### config.mk
export PLATFORM = ihp-sg13g2
export DESIGN_NAME = rx_block_lock
export DESIGN_NICKNAME = d
export VERILOG_FILES = /design/src/rtl/rx_block_lock.sv
export SDC_FILE = /design/constraint.sdc
export NUM_CORES = 1
export LEC_CHECK = 0
export BUFFER_PORTS_ARGS = -buffer_cell sg13g2_buf_1
export CAP_MARGIN = 20
export CORE_UTILIZATION = 45
export CTS_CLUSTER_DIAMETER = 200
export DETAILED_ROUTE_END_ITERATION = 10
export GPL_TIMING_DRIVEN = 0
export PLACE_DENSITY = 0.62
export RECOVER_POWER = 25
export SYNTH_ARGS = -nofsm -noshare
export SYNTH_HDL_FRONTEND = slang
export SYNTH_SLANG_ARGS = --single-unit
### constraint.sdc
create_clock -name i_clk -period 0.9 [get_ports i_clk]
set_input_delay 0.09 -clock i_clk [delete_from_list [all_inputs] [get_ports i_clk]]
set_output_delay 0.09 -clock i_clk [all_outputs]
set_load 0.01 [all_outputs]
### src/rtl/rx_block_lock.sv
// 64b/66b receive block-lock controller.
// Watches the 2-bit sync headers coming out of the RX gearbox, asks the gearbox for a bit slip
// until the headers line up, and reports block lock to the descrambler/decoder.
// Optional slip/lock statistics outputs are built in when RX_BLOCK_LOCK_STATS_EN is defined.
module rx_block_lock #(
  parameter int unsigned SH_CNT_MAX       = 64,
  parameter int unsigned SH_INVALID_MAX   = 16,
  parameter int unsigned SLIP_WAIT_CYCLES = 4   // 1..255
) (
  input  logic        i_clk,
  input  logic        i_reset,
  input  logic [1:0]  i_header,
  input  logic        i_header_valid,
  output logic        o_slip,
  output logic        o_block_lock
`ifdef RX_BLOCK_LOCK_STATS_EN
  ,
  output logic [15:0] o_slip_count,
  output logic        o_lock_lost
`endif
);

  localparam int unsigned ShCntW  = $clog2(SH_CNT_MAX + 1);
  localparam int unsigned ShInvW  = $clog2(SH_INVALID_MAX + 1);
  localparam int unsigned WaitW   = 8;

  typedef enum logic [1:0] {
    StResetCnt,
    StTestSh,
    StSlip,
    StSlipWait
  } state_e;

  state_e              state_q, state_d;
  logic [ShCntW-1:0]   sh_cnt_q, sh_cnt_d;
  logic [ShInvW-1:0]   sh_inv_q, sh_inv_d;
  logic [WaitW-1:0]    wait_q, wait_d;
  logic                slip_q, slip_d;
  logic                lock_q, lock_d;
  logic                hdr_ok;

  // A sync header is legal only when its two bits differ (01 or 10).
  assign hdr_ok = i_header[1] ^ i_header[0];

  // Next-state logic; window decisions use the counts already updated by the current header.
  always_comb begin
    state_d  = state_q;
    sh_cnt_d = sh_cnt_q;
    sh_inv_d = sh_inv_q;
    wait_d   = wait_q;
    slip_d   = 1'b0;
    lock_d   = lock_q;
    unique case (state_q)
      StResetCnt: begin
        sh_cnt_d = '0;
        sh_inv_d = '0;
        state_d  = StTestSh;
      end
      StTestSh: begin
        if (i_header_valid) begin
          sh_cnt_d = sh_cnt_q + ShCntW'(1);
          if (!hdr_ok) begin
            sh_inv_d = sh_inv_q + ShInvW'(1);
          end
          if (!lock_q) begin
            if (!hdr_ok) begin
              state_d = StSlip;
            end else if (sh_cnt_d == ShCntW'(SH_CNT_MAX)) begin
              lock_d  = 1'b1;
              state_d = StResetCnt;
            end
          end else begin
            // Too many bad headers wins over a window that completes on the same header.
            if (sh_inv_d == ShInvW'(SH_INVALID_MAX)) begin
              lock_d  = 1'b0;
              state_d = StSlip;
            end else if (sh_cnt_d == ShCntW'(SH_CNT_MAX)) begin
              state_d = StResetCnt;
            end
          end
        end
      end
      StSlip: begin
        slip_d  = 1'b1;
        lock_d  = 1'b0;
        wait_d  = WaitW'(SLIP_WAIT_CYCLES);
        state_d = StSlipWait;
      end
      StSlipWait: begin
        // Headers are meaningless while the gearbox re-aligns, so they are not looked at.
        wait_d = wait_q - WaitW'(1);
        if (wait_d == '0) begin
          state_d = StResetCnt;
        end
      end
      default: state_d = StResetCnt;
    endcase
  end

  // FSM state, counters and registered outputs.
  always_ff @(posedge i_clk) begin
    if (i_reset) begin
      state_q  <= StResetCnt;
      sh_cnt_q <= '0;
      sh_inv_q <= '0;
      wait_q   <= '0;
      slip_q   <= 1'b0;
      lock_q   <= 1'b0;
    end else begin
      state_q  <= state_d;
      sh_cnt_q <= sh_cnt_d;
      sh_inv_q <= sh_inv_d;
      wait_q   <= wait_d;
      slip_q   <= slip_d;
      lock_q   <= lock_d;
    end
  end

  assign o_slip       = slip_q;
  assign o_block_lock = lock_q;

`ifdef RX_BLOCK_LOCK_STATS_EN
  logic [15:0] slip_cnt_q;
  logic        lock_lost_q;

  // Saturating slip counter and a pulse on every loss of lock (reset does not count as a loss).
  always_ff @(posedge i_clk) begin
    if (i_reset) begin
      slip_cnt_q  <= '0;
      lock_lost_q <= 1'b0;
    end else begin
      if (slip_d && (slip_cnt_q != 16'hFFFF)) begin
        slip_cnt_q <= slip_cnt_q + 16'd1;
      end
      lock_lost_q <= lock_q & ~lock_d;
    end
  end

  assign o_slip_count = slip_cnt_q;
  assign o_lock_lost  = lock_lost_q;
`endif

endmodule

### ihp-sg13g2_excerpts/config.mk
# Some lines of ihp-sg13g2/config.mk
# The design's config.mk overrides what is set with ?=.
export DONT_USE_CELLS += \
sg13g2_lgcp_1 \
sg13g2_sighold \
sg13g2_slgcp_1 \
sg13g2_dfrbp_2
export CORE_MARGIN ?= 17.5
export PLACE_DENSITY ?= 0.65
export MIN_ROUTING_LAYER    ?= Metal2
export MAX_ROUTING_LAYER    ?= Metal5
### ihp-sg13g2_excerpts/tech.lef
# Some lines of ihp-sg13g2/lef/sg13g2_tech.lef
LAYER Metal2
  TYPE ROUTING ;
  DIRECTION VERTICAL ;
  PITCH 0.48 ;
  WIDTH 0.20 ;
END Metal2
LAYER Metal3
  TYPE ROUTING ;
  DIRECTION HORIZONTAL ;
  PITCH 0.42 ;
  WIDTH 0.20 ;
END Metal3
LAYER Metal4
  TYPE ROUTING ;
  DIRECTION VERTICAL ;
  PITCH 0.48 ;
  WIDTH 0.20 ;
END Metal4
LAYER Metal5
  TYPE ROUTING ;
  DIRECTION HORIZONTAL ;
  PITCH 0.42 ;
  WIDTH 0.20 ;
END Metal5
# Some lines of ihp-sg13g2/lef/sg13g2_stdcell.lef
SITE CoreSite
  CLASS CORE ;
  SIZE 0.48 BY 3.78 ;
END CoreSite
### ihp-sg13g2_excerpts/setRC.tcl
# Some lines of ihp-sg13g2/setRC.tcl
# kohm/um and pF/um, for estimates until the routed wires are extracted.
set_layer_rc -layer Metal2 -resistance 2.53519E-03 -capacitance 1.69121E-04
set_layer_rc -layer Metal3 -resistance 1.54329E-03 -capacitance 1.82832E-04
set_layer_rc -layer Metal4 -resistance 6.31424E-04 -capacitance 1.66454E-04
set_layer_rc -layer Metal5 -resistance 6.84051E-04 -capacitance 8.57431E-05
set_wire_rc -signal -resistance 2.07259E-03 -capacitance 1.73072E-04
set_wire_rc -clock -resistance 2.48603E-03 -capacitance 1.44812E-04
### ihp-sg13g2_excerpts/cells.lib
/* An excerpt, not the whole library; the values are those that the flow read. Cells: for some kinds
   of gate, the type with the most total area after synthesis of the first run. It also covers part
   of the worst setup path after synthesis of the first run. Delay tables are given for some arcs of
   that path. Of an arc's conditions, only those that set its delay on the path are kept. The other
   tables are samples, cut to their first index points. Other cells, attributes and tables are
   omitted. */
/* ihp-sg13g2/lib/sg13g2_stdcell_typ_1p20V_25C.lib */
library (sg13g2_stdcell_typ_1p20V_25C) {
  delay_model : table_lookup;
  capacitive_load_unit (1,pf);
  leakage_power_unit : "1pW";
  time_unit : "1ns";
  voltage_unit : "1V";
  nom_temperature : 25;
  nom_voltage : 1.2;
  operating_conditions (sg13g2_stdcell_typ_1p20V_25C) {
    process : 1;
    temperature : 25;
    voltage : 1.2;
  }
  power_lut_template (POWER_7x7ds1) {
    variable_1 : input_transition_time;
    variable_2 : total_output_net_capacitance;
  }
  lu_table_template (TIMING_DELAY_7x7ds1) {
    variable_1 : input_net_transition;
    variable_2 : total_output_net_capacitance;
  }
  power_lut_template (passive_POWER_7x1ds1) {
    variable_1 : input_transition_time;
  }
  cell (sg13g2_dfrbpq_1) {
    area : 48.9888;
    cell_leakage_power : 510.516;
    pin (Q) {
      direction : "output";
      function : "IQ";
    }
    pin (CLK) {
      direction : "input";
      capacitance : 0.00276968;
      rise_capacitance : 0.00296935;
      fall_capacitance : 0.00253673;
      internal_power () {
        rise_power (passive_POWER_7x1ds1) {
          index_1 ("0.0186, 0.0966, 0.174");
          values ( \
            "0.0110468, 0.0106605, 0.0106869" \
          );
        }
      }
    }
    pin (D) {
      direction : "input";
      capacitance : 0.00141962;
      rise_capacitance : 0.00140953;
      fall_capacitance : 0.00142972;
    }
    pin (RESET_B) {
      direction : "input";
      capacitance : 0.00508666;
      rise_capacitance : 0.00509659;
      fall_capacitance : 0.00507838;
    }
    ff (IQ,IQN) {
      clear : "RESET_B'";
      clocked_on : "CLK";
      next_state : "D";
    }
  }
  cell (sg13g2_mux2_1) {
    area : 18.144;
    cell_leakage_power : 246.339;
    pin (X) {
      direction : "output";
      function : "(!S*A0)+(S*A1)";
      timing () {
        related_pin : "S";
        timing_sense : negative_unate;
        timing_type : combinational;
        when : "(A0 * !A1)";
        cell_fall (TIMING_DELAY_7x7ds1) {
          index_1 ("0.0186, 0.0966, 0.174, 0.3294, 0.6408, 1.263, 2.5074");
          index_2 ("0.001, 0.0234, 0.039, 0.0648, 0.108, 0.18, 0.3");
          values ( \
            "0.138607, 0.204684, 0.240811, 0.299048, 0.395457, 0.555442, 0.821987", \
            "0.171992, 0.237997, 0.274246, 0.332492, 0.428918, 0.58914, 0.855724", \
            "0.193266, 0.259153, 0.295551, 0.353757, 0.450214, 0.610351, 0.876965", \
            "0.223782, 0.289763, 0.326061, 0.384371, 0.480781, 0.640974, 0.90745", \
            "0.268417, 0.334422, 0.370815, 0.429111, 0.525507, 0.685743, 0.952196", \
            "0.330238, 0.396961, 0.433315, 0.491585, 0.588106, 0.748273, 1.01484", \
            "0.412935, 0.481315, 0.517845, 0.576458, 0.672935, 0.833431, 1.0999" \
          );
        }
      }
      internal_power () {
        related_pin : "S";
        rise_power (POWER_7x7ds1) {
          index_1 ("0.0186, 0.0966");
          index_2 ("0.001, 0.0234");
          values ( \
            "0.00907677, 0.00945737", \
            "0.00898543, 0.00934673" \
          );
        }
      }
    }
    pin (A0) {
      direction : "input";
      capacitance : 0.00278055;
      rise_capacitance : 0.00282301;
      fall_capacitance : 0.00273808;
    }
    pin (A1) {
      direction : "input";
      capacitance : 0.00288461;
      rise_capacitance : 0.0029269;
      fall_capacitance : 0.00284232;
    }
    pin (S) {
      direction : "input";
      capacitance : 0.00505031;
      rise_capacitance : 0.00509659;
      fall_capacitance : 0.00500403;
    }
  }
  cell (sg13g2_nand2_1) {
    area : 7.2576;
    cell_leakage_power : 81.2456;
    pin (Y) {
      direction : "output";
      function : "!(A*B)";
    }
    pin (A) {
      direction : "input";
      capacitance : 0.00288593;
      rise_capacitance : 0.00292764;
      fall_capacitance : 0.00284422;
    }
    pin (B) {
      direction : "input";
      capacitance : 0.00297812;
      rise_capacitance : 0.00309603;
      fall_capacitance : 0.0028602;
    }
  }
  cell (sg13g2_nand4_1) {
    area : 10.8864;
    pin (Y) {
      direction : "output";
      function : "!(A*B*C*D)";
      timing () {
        related_pin : "C";
        timing_sense : negative_unate;
        timing_type : combinational;
        cell_fall (TIMING_DELAY_7x7ds1) {
          index_1 ("0.0186, 0.0966, 0.174, 0.3294, 0.6408, 1.263, 2.5074");
          index_2 ("0.001, 0.0234, 0.039, 0.0648, 0.108, 0.18, 0.3");
          values ( \
            "0.0791897, 0.257114, 0.379621, 0.581898, 0.920276, 1.48483, 2.42468", \
            "0.10484, 0.287102, 0.410026, 0.612881, 0.951772, 1.51633, 2.45636", \
            "0.122763, 0.31317, 0.436788, 0.639716, 0.978718, 1.5433, 2.48382", \
            "0.149237, 0.359991, 0.487556, 0.692292, 1.03187, 1.59691, 2.53813", \
            "0.184844, 0.43981, 0.57861, 0.793643, 1.13878, 1.70466, 2.64554", \
            "0.231357, 0.56474, 0.728882, 0.968928, 1.3381, 1.91894, 2.86522", \
            "0.305536, 0.750595, 0.96008, 1.24848, 1.67121, 2.30329, 3.28792" \
          );
        }
      }
    }
    pin (A) {
      direction : "input";
      capacitance : 0.00287103;
      rise_capacitance : 0.00290247;
      fall_capacitance : 0.00283958;
    }
    pin (B) {
      direction : "input";
      capacitance : 0.00301034;
      rise_capacitance : 0.00310698;
      fall_capacitance : 0.00291369;
    }
    pin (C) {
      direction : "input";
      capacitance : 0.00302907;
      rise_capacitance : 0.00313842;
      fall_capacitance : 0.00291972;
    }
    pin (D) {
      direction : "input";
      capacitance : 0.00299934;
      rise_capacitance : 0.00312127;
      fall_capacitance : 0.00287742;
    }
  }
  cell (sg13g2_nor2_1) {
    area : 7.2576;
    cell_leakage_power : 82.9235;
    pin (Y) {
      direction : "output";
      function : "!(A+B)";
    }
    pin (A) {
      direction : "input";
      capacitance : 0.00304068;
      rise_capacitance : 0.00301218;
      fall_capacitance : 0.00306918;
    }
    pin (B) {
      direction : "input";
      capacitance : 0.00291906;
      rise_capacitance : 0.00299277;
      fall_capacitance : 0.00284534;
    }
  }
  cell (sg13g2_nor3_2) {
    area : 16.3296;
    pin (Y) {
      direction : "output";
      function : "!(A+B+C)";
      timing () {
        related_pin : "C";
        timing_sense : negative_unate;
        timing_type : combinational;
        cell_rise (TIMING_DELAY_7x7ds1) {
          index_1 ("0.0186, 0.0966, 0.174, 0.3294, 0.6408, 1.263, 2.5074");
          index_2 ("0.001, 0.0468, 0.078, 0.1296, 0.216, 0.36, 0.6");
          values ( \
            "0.0462979, 0.253526, 0.390759, 0.617562, 0.997037, 1.62928, 2.68308", \
            "0.0695274, 0.282839, 0.420789, 0.648393, 1.02916, 1.66096, 2.71514", \
            "0.0837911, 0.313448, 0.451341, 0.678827, 1.05892, 1.69223, 2.74592", \
            "0.103388, 0.372808, 0.514885, 0.74282, 1.1224, 1.75539, 2.80949", \
            "0.131708, 0.469908, 0.631673, 0.872589, 1.25616, 1.88833, 2.94145", \
            "0.171893, 0.606864, 0.806901, 1.08925, 1.50625, 2.1514, 3.20189", \
            "0.229713, 0.794729, 1.05377, 1.40776, 1.91268, 2.63493, 3.73142" \
          );
        }
      }
    }
    pin (A) {
      direction : "input";
      capacitance : 0.00575969;
      rise_capacitance : 0.00569391;
      fall_capacitance : 0.00582547;
    }
    pin (B) {
      direction : "input";
      capacitance : 0.0057518;
      rise_capacitance : 0.00575015;
      fall_capacitance : 0.00575344;
    }
    pin (C) {
      direction : "input";
      capacitance : 0.00557185;
      rise_capacitance : 0.00574315;
      fall_capacitance : 0.00540054;
    }
  }
}
## Cells and area after synthesis of the first run, for the excerpt's cell types

Instances and area:

| library cell | number | area of all instances (um^2) |
|---|---|---|
| dfrbpq_1 | 24 | 1175.7 |
| mux2_1 | 9 | 163.3 |
| nor2_1 | 18 | 130.6 |
| nand2_1 | 16 | 116.1 |
| nand4_1 | 7 | 76.2 |
| nor3_2 | 1 | 16.3 |
| other types (26) | 98 | 1030.4 |
| total | 173 | 2708.7 |

## Worst setup path after synthesis of the first run, arc by arc

OpenSTA, ideal clock, no wires.

| start of the path | value |
|---|---|
| kind | register to register |
| clock arrival at the launching flip-flop | 0.0000 ns |

Arc by arc:

| library cell | arc | edges | input slew (ns) | fanout | load capacitance (pF) | cell delay (ns) |
|---|---|---|---|---|---|---|
| dfrbpq_1 | CLK to Q | rise to rise | 0.0000 | 6 | 0.0182 | 0.1974 |
| nand4_1 | C to Y | rise to fall | 0.0833 | 3 | 0.0136 | 0.2028 |
| nor3_2 | C to Y | fall to rise | 0.1872 | 2 | 0.0082 | 0.1223 |
| mux2_1 | S to X | rise to fall | 0.1114 | 1 | 0.0030 | 0.1820 |
| a21oi_1 | A2 to Y | fall to rise | 0.0356 | 1 | 0.0014 | 0.0635 |

| at the end point | value |
|---|---|
| arrival time | 0.7679 ns |
| data required time | 0.7736 ns |
| setup slack | 0.0057 ns |

==> results of run 1 <==
[final timing paths]
| kind | start | endpoint | cells past startpoint |
|---|---|---|---|
| setup / recovery | state_q[1] | sh_cnt_q[5] | 8 |
| hold / removal | i_reset | state_q[0] | 4 |
| setup reg to reg | state_q[1] | sh_cnt_q[5] | 8 |
| hold reg to reg | sh_inv_q[3] | sh_inv_q[3] | 2 |
[cell usage after synthesis]
cell type | instances | area share (%)
nor2_1 | 18 | 4.8
nor4_1 | 5 | 2.0
buf_2 | 3 | 1.0
nor2b_2 | 1 | 0.47
xor2_1 | 2 | 1.1
nand2b_1 | 6 | 2.0
mux2_1 | 9 | 6.0
nor3_1 | 5 | 1.7
a21oi_1 | 10 | 3.3
a21o_1 | 1 | 0.47
nor2b_1 | 2 | 0.67
a21oi_2 | 1 | 0.54
and3_1 | 1 | 0.47
or2_1 | 2 | 0.67
dfrbpq_1 | 24 | 43
nand2_1 | 16 | 4.3
nand3_1 | 11 | 3.7
a22oi_1 | 5 | 2.0
nand4_1 | 7 | 2.8
nor4_2 | 2 | 1.6
nor3_2 | 1 | 0.60
nand3b_1 | 5 | 2.3
or3_1 | 1 | 0.47
o21ai_1 | 8 | 2.7
a221oi_1 | 2 | 1.1
inv_1 | 9 | 1.8
xnor2_1 | 3 | 1.6
and2_1 | 4 | 1.3
buf_1 | 2 | 0.54
and4_1 | 3 | 1.6
buf_8 | 3 | 2.6
tiehi | 1 | 0.27
[power groups by stage]
stage / Combinational (mW) / Clock [mW] / Sequential [mW]
floorplan: 0.177 / 0 / 1.53
global placement: 0.221 / 0 / 1.53
detailed placement: 0.238 / 0 / 1.54
CTS: 0.314 / 0.451 / 1.52
global route: 0.373 / 0.492 / 1.53
finish: 0.345 / 0.437 / 1.53
[through the flow]
step                util (%)  setup TNS (ns)  setup slack (ns)  total power, mW
floorplan                  -               0           0.00566             1.71
global placement        50.0          -0.330           -0.0988             1.76
detailed placement      51.0           -6.94            -0.531             1.77
CTS                     57.6         -0.0256           -0.0233             2.28
global route            59.7          -0.564           -0.0486             2.39
finish                  59.7        -0.00438          -0.00438             2.31
[metal layers]
layer / routed length, um / up-vias / part of all wire, % / track usage (%)
Metal5: 0 / - / 0 / 0
Metal4: 199 / 0 / 3.8 / 0.191
Metal3: 2070 / 36 / 40 / 8.90
Metal2: 2930 / 626 / 56 / 15.4
Metal1: - / 728 / - / -
[cells by family (layout without fill, tap and decap cells)]
kind of cell    Yosys count  count (layout)  share of synthesized area (%)
buf+inv                  17              52                           5.96
mux                       9               9                           6.03
other cells               1              24                          0.268
simple gates             90              90                           31.5
xor+xnor                  5               5                           2.68
compound gates           27              27                           10.1
flops                    24              24                           43.4
[flip-flops by register name, indices dropped and copies added (netlist names)]
name,flops
o_slip,1
sh_inv_q,5
o_block_lock,1
state_q,2
wait_q,8
sh_cnt_q,7
[what timing repair did]
| item | 4_1_cts | 5_1_grt |
|---|---|---|
| setup buffers | 10 | 6 |
| gates resized for setup | 30 | 18 |
| pin swaps | 6 | 16 |
| setup endpoints to repair | 22 | 18 |
[critical path, cell delays in order (launching register included)]
cell	delay, ns
dfrbpq_2	0.21
buf_8	0.08
buf_16	0.07
buf_16	0.07
buf_16	0.07
buf_16	0.07
buf_16	0.07
nand2_1	0.06
a21oi_2	0.09
[cell type report]
class | instances | area [sq um]
Buffer | 8 | 185
Clock buffer | 5 | 72.6
Fill cell | 309 | 2360
Inverter | 9 | 50.8
Multi-Input combinational cell | 131 | 1440
Sequential cell | 24 | 1200
Tie cell | 24 | 174
Timing Repair Buffer | 30 | 370
==> qor.yml, run 1 <==
status: "finished with violations"
violations: "negative setup slack"
n_antenna_cell: 0
drtAntennaViolNets: 0
clock_path_buffers: 2
worstPathMaxFanout: 8
grt_pass1_vias: 1401
initial_core_util_pct: 46.4
clk_latency_ns: 0.19
rsz0062_at_grt: "true"
crit_type: "flip-flop to flip-flop"
period_minus_slack_ns: 0.904
min_period_over_period_pct: 100
hold_viol: 0
synthCells: 173
r2r_slack_ns: -0.004
crit_arrival_ns: 0.97
final_common_cell: "tiehi"
max_cap_violations: 0
rows: 20
switching_share_pct: 18.7
drc: 0
grt_use_total_pct: 5.92
drv_fanout: 0
holdWs_ns: 0.192
num-nets-final: 238
cts-root-buf: "buf_4"
first_pass_iters: 4
combPwrFrac_pct: 14.9
tap_cells: 0
dpl.hpwl_mm: 3.60
numCtsBuffers: 5
fp.dieW_um: 113
avgSynthCellArea_sq_um: 15.7
p_leak_nw: 169
slew_headroom_pct: 90.2
seq_power_share_pct: 66.1
dpl_cell_area_sq_um: 2980
ys_ff_latch: 24
cp-start-kind: "flip-flop"
switching_power_mw: 0.432
synth_area_sq_um: 2710
required_ns: 0.97
synth_cell_types: 32
first_iter_violations: 166
dieArea_sq_um: 12700
setup_viol: 1
viasPerCell: 6.02
clock_skew_ns: 0.00599
worstMarginPinSlew_ns: 0.245
worstHoldPathType: "input port to flip-flop"
drive_gt1_share_pct: 21.2
slew_viol_final: 0
antenna_found_initial: 0
cts_tree: "built"
p_int_mw: 1.88
num_vias: 1390
mostFrequentLayoutCells: "24 x tiehi, 22 x buf_1, 18 x nor2_1"
core_sq_um: 5840
layout_setup_ws_ns: -0.00438
grt_max_degree: 9
clock_sinks: 24
io_pins: 7
ys_seq_area_share_pct: 43.4
path_clk_slew_ns: 0.05
fin_area_sq_um: 3490
vdd_drop_max_v: 0.00450
dp_cells: 210
portBuffers: 6
overflow: 0
gp_congestion: 0.436
htree_levels: 2
synth_warnings: 1
grt_pass1_wl_mm: 8.37
wl_per_cell_um: 22.5
p_clk_share_pct: 18.9
ctsHoldBuffers: 0
crit_path_end_kind: "flip-flop"
die_y_um: 113
clock.fmax_mhz: 1110
powerDensity_nw_per_um2: 662
layout.cells.non_filler: 231
wl_mm: 5.20
synthToLayoutAreaGrowth_pct: 28.7
Power figures use the tool's default switching activity.
==> run 2, diff against run 1 <==
--- a/config.mk
+++ b/config.mk
@@ -8,10 +8,10 @@
 export BUFFER_PORTS_ARGS = -buffer_cell sg13g2_buf_1
 export CAP_MARGIN = 20
 export CORE_UTILIZATION = 45
-export CTS_CLUSTER_DIAMETER = 200
+export CTS_CLUSTER_DIAMETER = 60
 export DETAILED_ROUTE_END_ITERATION = 10
 export GPL_TIMING_DRIVEN = 0
-export PLACE_DENSITY = 0.62
+export PLACE_DENSITY = 0.6
 export RECOVER_POWER = 25
 export SYNTH_ARGS = -nofsm -noshare
 export SYNTH_HDL_FRONTEND = slang
==> constraint.sdc (replaced) <==
create_clock -name i_clk -period 0.93 [get_ports i_clk]
set_input_delay 0.093 -clock i_clk [delete_from_list [all_inputs] [get_ports i_clk]]
set_output_delay 0.093 -clock i_clk [all_outputs]
set_load 0.01 [all_outputs]
==> run 2 against run 1 <==
- critical path type unchanged
- the flow still finishes with violations (negative setup slack)
- clock-buffer cell count did not move
- sequential share of layout area rose by 0.88 points
- worst setup slack got worse by 0.013 ns
- critical endpoint is now wait_q[7]
- largest power group unchanged
- routed wire length rose by 4.0%
- power fell by 3.9%
- register-to-register slack barely moved
- flip-flop and latch count did not move
- combinational power fell by 7.2%
==> qor.yml, run 2 (synthesized netlist as in run 1, its figures left out) <==
status: "finished with violations"
violations: "negative setup slack"
cts_tree: "built"
hold_viol: 0  # unchanged
power_mw: 2.22  # -3.9%
gp_congestion: 0.436  # unchanged
cts-root-buf: "buf_4"
drv_fanout: 0  # unchanged
rsz0062_at_grt: "true"
dieArea_sq_um: 12700  # unchanged
tap_cells: 0  # unchanged
worstHoldPathType: "input port to flip-flop"
seq_area_sq_um: 1200  # +0.15%
reg_top3: "wait_q (8), sh_cnt_q (7), sh_inv_q (5)"
grt_pass1_vias: 1363  # -2.7%
largest_reg_flops: 8  # unchanged
crit_path_end_kind: "flip-flop"
multiInputGateArea_sq_um: 1400  # -2.6%
setup_viol: 2  # +1
regMostFlops: "wait_q"
metal3_length_mm: 2.14  # +3.6%
slew_headroom_pct: 90.2  # about the same
crit_arrival_ns: 1.02  # +0.05 ns
max_cap_violations: 0  # unchanged
htree_levels: 2  # unchanged
powerDensity_nw_per_um2: 652  # -1.6%
crit_type: "flip-flop to flip-flop"
wl_metal4_um: 360  # +81%
required_ns: 1.00  # +0.03 ns
overflow: 0  # unchanged
min_period_over_period_pct: 102  # +1.4 points
n_antenna_cell: 0  # unchanged
drc: 0  # unchanged
first_pass_iters: 4  # unchanged
grt_use_total_pct: 5.92  # -0.0083 points
portBuffers: 6  # unchanged
numCtsBuffers: 5  # unchanged
grt_pass1_wl_mm: 8.25  # -1.5%
rows: 20  # unchanged
antenna_found_initial: 0  # unchanged
ctsHoldBuffers: 0  # unchanged
viasPerCell: 6.17  # +2.6%
worstPathMaxFanout: 5  # -3
mostFrequentLayoutCells: "25 x buf_1, 24 x tiehi, 18 x nor2_1"
setup_tns_ns: -0.0202  # -0.0158 ns
wl_per_cell_um: 23.3  # +3.5%
initial_core_util_pct: 46.4  # unchanged
clock.fmax_mhz: 1060  # -4.5%
cp-start-kind: "flip-flop"
nFillCells: 323  # +4.5%
fp.dieW_um: 113  # unchanged
clock_sinks: 24  # unchanged
worstMarginPinSlew_ns: 0.246  # +0.00145 ns
clock_path_buffers: 2  # unchanged
core_sq_um: 5840  # unchanged
dp_slack_ns: -0.504  # +0.0279 ns
final_common_cell: "buf_1"
io_pins: 7  # unchanged
wl_mm: 5.40  # +4.0%
num_vias: 1432  # +3.0%
clk_latency_ns: 0.19  # about the same
die_y_um: 113  # unchanged
dpl.hpwl_mm: 3.69  # +2.4%
synthToLayoutAreaGrowth_pct: 25.7
period_minus_slack_ns: 0.947  # +0.0428 ns
first_iter_violations: 131  # -21%
holdWs_ns: 0.191  # -0.000635 ns
clock_skew_ns: 0.00658  # +0.000586 ns
layout_setup_ws_ns: -0.0172  # -0.0128 ns
drtAntennaViolNets: 0  # unchanged
vdd_drop_max_v: 0.00592  # +32%
path_clk_slew_ns: 0.05  # about the same
p_leak_nw: 172  # +1.3%
num-nets-final: 239  # +0.42%
slew_viol_final: 0  # unchanged
drive_gt1_share_pct: 17.7  # -3.5 points
grt_max_degree: 9  # unchanged
top_layer: "Metal4"
wl_metal2_mm: 2.90  # -0.99%
## run 2: changes by cell type in the layout (fill, tap and decap cells not counted), sizes merged
cell  change
buf       +1
## run 2: cell type report
cell class	instances	share of cell area [%]
buffer	8	5.22
clock buffer	5	2.13
inverter	9	1.49
multi-input combinational	131	41.1
sequential	24	35.2
tie	24	5.11
timing repair buffer	31	9.75
## run 2: what timing repair did
| action | in CTS | in global routing |
|---|---|---|
| setup buffers | 7 | 11 |
| resized for setup | 20 | 20 |
| pin swaps | 4 | 11 |
| setup endpoints to repair | 19 | 18 |
## run 2: worst max-delay path: stages, from the launching register on
cell and delay (ns):
dfrbpq_2 0.21, nor4_1 0.25, and4_1 0.22, o21ai_1 0.07, a21oi_1 0.08
## run 2: worst paths after layout
check                               start    endpoint  slack (ns)  cells after the start
worst max-delay path            wait_q[0]   wait_q[7]       -0.02                      4
worst min-delay path              i_reset  state_q[0]        0.19                      4
worst max register to register  wait_q[0]   wait_q[7]       -0.02                      4
worst min register to register  wait_q[7]   wait_q[7]        0.34                      2
## run 2: power breakdown
group | internal [mW] | switching (mW)
Sequential | 1.45 | 0.0298
Combinational | 0.157 | 0.164
Clock | 0.198 | 0.224
## run 2: per-stage QoR
step | instances | area (sq um) | util [%]
floorplan | 196 | 2880 | -
global placement | 202 | 2920 | 50.0
detailed placement | 210 | 2980 | 51.0
CTS | 222 | 3200 | 54.8
global route | 232 | 3410 | 58.3
finish | 232 | 3410 | 58.3
## run 2: per-layer routing
| metal | vias to the layer above | track usage [%] |
|---|---|---|
| Metal5 | - | 0 |
| Metal1 | 731 | - |
| Metal2 | 638 | 15.4 |
| Metal4 | 0 | 0.229 |
| Metal3 | 63 | 8.84 |
==> run 3, diff against run 2 <==
--- a/config.mk
+++ b/config.mk
@@ -13,6 +13,7 @@
 export GPL_TIMING_DRIVEN = 0
 export PLACE_DENSITY = 0.6
 export RECOVER_POWER = 25
+export REMOVE_ABC_BUFFERS = 1
 export SYNTH_ARGS = -nofsm -noshare
 export SYNTH_HDL_FRONTEND = slang
 export SYNTH_SLANG_ARGS = --single-unit
==> run 3 against run 2 <==
- the run now ends clean
- highest routed layer unchanged
- via count down 8.9%
- routed wire length down 18%
- power down 4.0%
- global-route usage down 0.80 points
- worst hold slack worse by 0.031 ns
- critical endpoint is now sh_cnt_q[5]
- sequential power about the same
==> qor.yml, run 3 (synthesized netlist as in run 1, its figures left out) <==
status: "finished clean"
path_depth: 5  # +1
tap_cells: 0  # unchanged
wl_per_cell_um: 20.0  # -14%
p_int_mw: 1.75  # -2.9%
reg_top3: "wait_q (8), sh_cnt_q (7), sh_inv_q (5)"
p_leak_nw: 183  # +6.6%
combPwrFrac_pct: 11.1  # -3.3 points
core_sq_um: 5840  # unchanged
slew_viol_final: 0  # unchanged
rr_startpoint: "sh_cnt_q[2]"
top_layer: "Metal4"
max_stage_delay_ns: 0.20  # -0.05 ns
worstMarginPinSlew_ns: 0.226  # -0.0206 ns
portBuffers: 6  # unchanged
grt_pass1_wl_mm: 7.18  # -13%
grt_pass1_vias: 1243  # -8.8%
drtAntennaViolNets: 0  # unchanged
powerDensity_nw_per_um2: 679  # +4.1%
gp_congestion: 0.449  # +3.0%
overflow: 0  # unchanged
io_pins: 7  # unchanged
worstHoldPathType: "input port to flip-flop"
hold_viol: 0  # unchanged
mostFrequentLayoutCells: "24 x tiehi, 19 x buf_1, 18 x nor2_1"
switching_power_mw: 0.382  # -8.6%
drc: 0  # unchanged
cts-root-buf: "buf_4"
largest_reg_flops: 8  # unchanged
num_vias: 1304  # -8.9%
worstPathBufferInverterCount: 1  # +1
dieArea_sq_um: 12700  # unchanged
switching_share_pct: 17.9  # -0.89 points
vdd_drop_max_v: 0.00603  # +1.9%
first_iter_violations: 52  # -60%
setup_tns_ns: 0  # +0.0202 ns
clock.fmax_mhz: 1080  # +2.1%
p_clk_share_pct: 19.6  # +0.6 points
wl_metal4_um: 60  # -83%
period_minus_slack_ns: 0.928  # -0.0193 ns
synthToLayoutAreaGrowth_pct: 15.9
cp_top_family: "simple AND/OR/NAND/NOR gates"
cts_tree: "built"
drive_gt1_share_pct: 15.4  # -2.3 points
rows: 20  # unchanged
wl_mm: 4.42  # -18%
grt_use_total_pct: 5.11  # -0.80 points
fp.dieW_um: 113  # unchanged
clock_sinks: 24  # unchanged
final_core_util_pct: 53.8  # -4.5 points
required_ns: 1.00  # about the same
grt_max_degree: 9  # unchanged
die_y_um: 113  # unchanged
viasPerCell: 5.90  # -4.4%
slowest_stage: "dfrbpq_2"
r2r_slack_ns: 0.002  # +0.02 ns
path_clk_slew_ns: 0.05  # about the same
dpl.hpwl_mm: 3.18  # -14%
worstPathMaxFanout: 3  # -2
holdWs_ns: 0.160  # -0.0312 ns
seq_power_share_pct: 69.3  # +2.8 points
cp-start-kind: "flip-flop"
numCtsBuffers: 5  # unchanged
rsz0062_at_grt: "true"
final_common_cell: "tiehi"
min_period_over_period_pct: 99.8  # -2.1 points
n_antenna_cell: 0  # unchanged
regMostFlops: "wait_q"
ctsHoldBuffers: 0  # unchanged
htree_levels: 2  # unchanged
critPathLaunch: "sh_cnt_q[2]"
num-nets-final: 228  # -4.6%
initial_core_util_pct: 46.4  # unchanged
crit_type: "flip-flop to flip-flop"
clock_path_buffers: 2  # unchanged
antenna_found_initial: 0  # unchanged
crit_path_end_kind: "flip-flop"
crit_chain: "nand4_1 > buf_4 > nor3_2 > mux2_1 > a21oi_2"
rr_endpoint: "sh_cnt_q[5]"
clock_skew_ns: 0.00409  # -0.00249 ns
endpoint: "sh_cnt_q[5]"
metal3_length_mm: 1.91  # -11%
crit_arrival_ns: 1.00  # -0.02 ns
drv_fanout: 0  # unchanged
setup_viol: 0  # -2
slew_headroom_pct: 91.0  # +0.82 points
wl_metal2_mm: 2.44  # -16%
max_cap_violations: 0  # unchanged
r2r_cells: 5  # +1
first_pass_iters: 4  # unchanged
clk_latency_ns: 0.19  # about the same
hp-start: "i_reset"
==> run 3: repair_timing <==
item / in CTS / in global routing
setup buffers: 6 / 6
hold endpoints to repair: 0 / 0
endpoints found under the setup margin: 18 / 18
gates resized for setup: 11 / 15
pin swaps: 4 / 14
==> run 3: area by class of cell <==
class	count	area, sq um
Clock buffer	5	72.6
Fill cell	337	2700
Inverter	9	49.0
Multi-Input combinational cell	131	1400
Sequential cell	24	1200
Tie cell	24	174
Timing Repair Buffer	28	254
==> run 3: layer usage <==
metal | vias to the layer above | GRT usage (%)
Metal1 | 704 | -
Metal2 | 589 | 13.3
Metal3 | 11 | 7.74
Metal4 | 0 | 0.153
Metal5 | - | 0
==> run 3: worst register-to-register path, stage delays in order (launching register included) <==
cell      delay (ns)
dfrbpq_2        0.20
nand4_1         0.14
buf_4           0.12
nor3_2          0.10
mux2_1          0.20
a21oi_2         0.06
==> run 3: power by group through the flow <==
| stage | sequential (mW) | clock (mW) | combinational (mW) |
|---|---|---|---|
| after global placement | 1.51 | 0 | 0.161 |
| after global routing | 1.48 | 0.483 | 0.264 |
| final | 1.48 | 0.418 | 0.236 |
| after detailed placement | 1.48 | 0 | 0.206 |
| after CTS | 1.47 | 0.440 | 0.212 |
| after floorplan | 1.49 | 0 | 0.127 |
==> run 3: worst min path at each step <==
stage	endpoint	slack [ns]	cells after the start
2_1_floorplan	sh_inv_q[3]	0.14	1
4_1_cts	wait_q[7]	0.18	3
3_5_place_dp	wait_q[7]	0.30	2
5_1_grt	sh_cnt_q[4]	0.18	3
3_3_place_gp	wait_q[7]	0.30	2
6_report	wait_q[7]	0.16	3
==> run 3: metrics by stage <==
step	cells	power [mW]	area [sq um]	worst slack [ns]
3_5_place_dp	207	1.69	2900	-0.256
4_1_cts	216	2.12	3050	0.00358
5_1_grt	221	2.23	3140	-0.0602
6_report	221	2.13	3140	0.00214
3_3_place_gp	194	1.67	2810	-0.292
2_1_floorplan	188	1.62	2760	-0.101
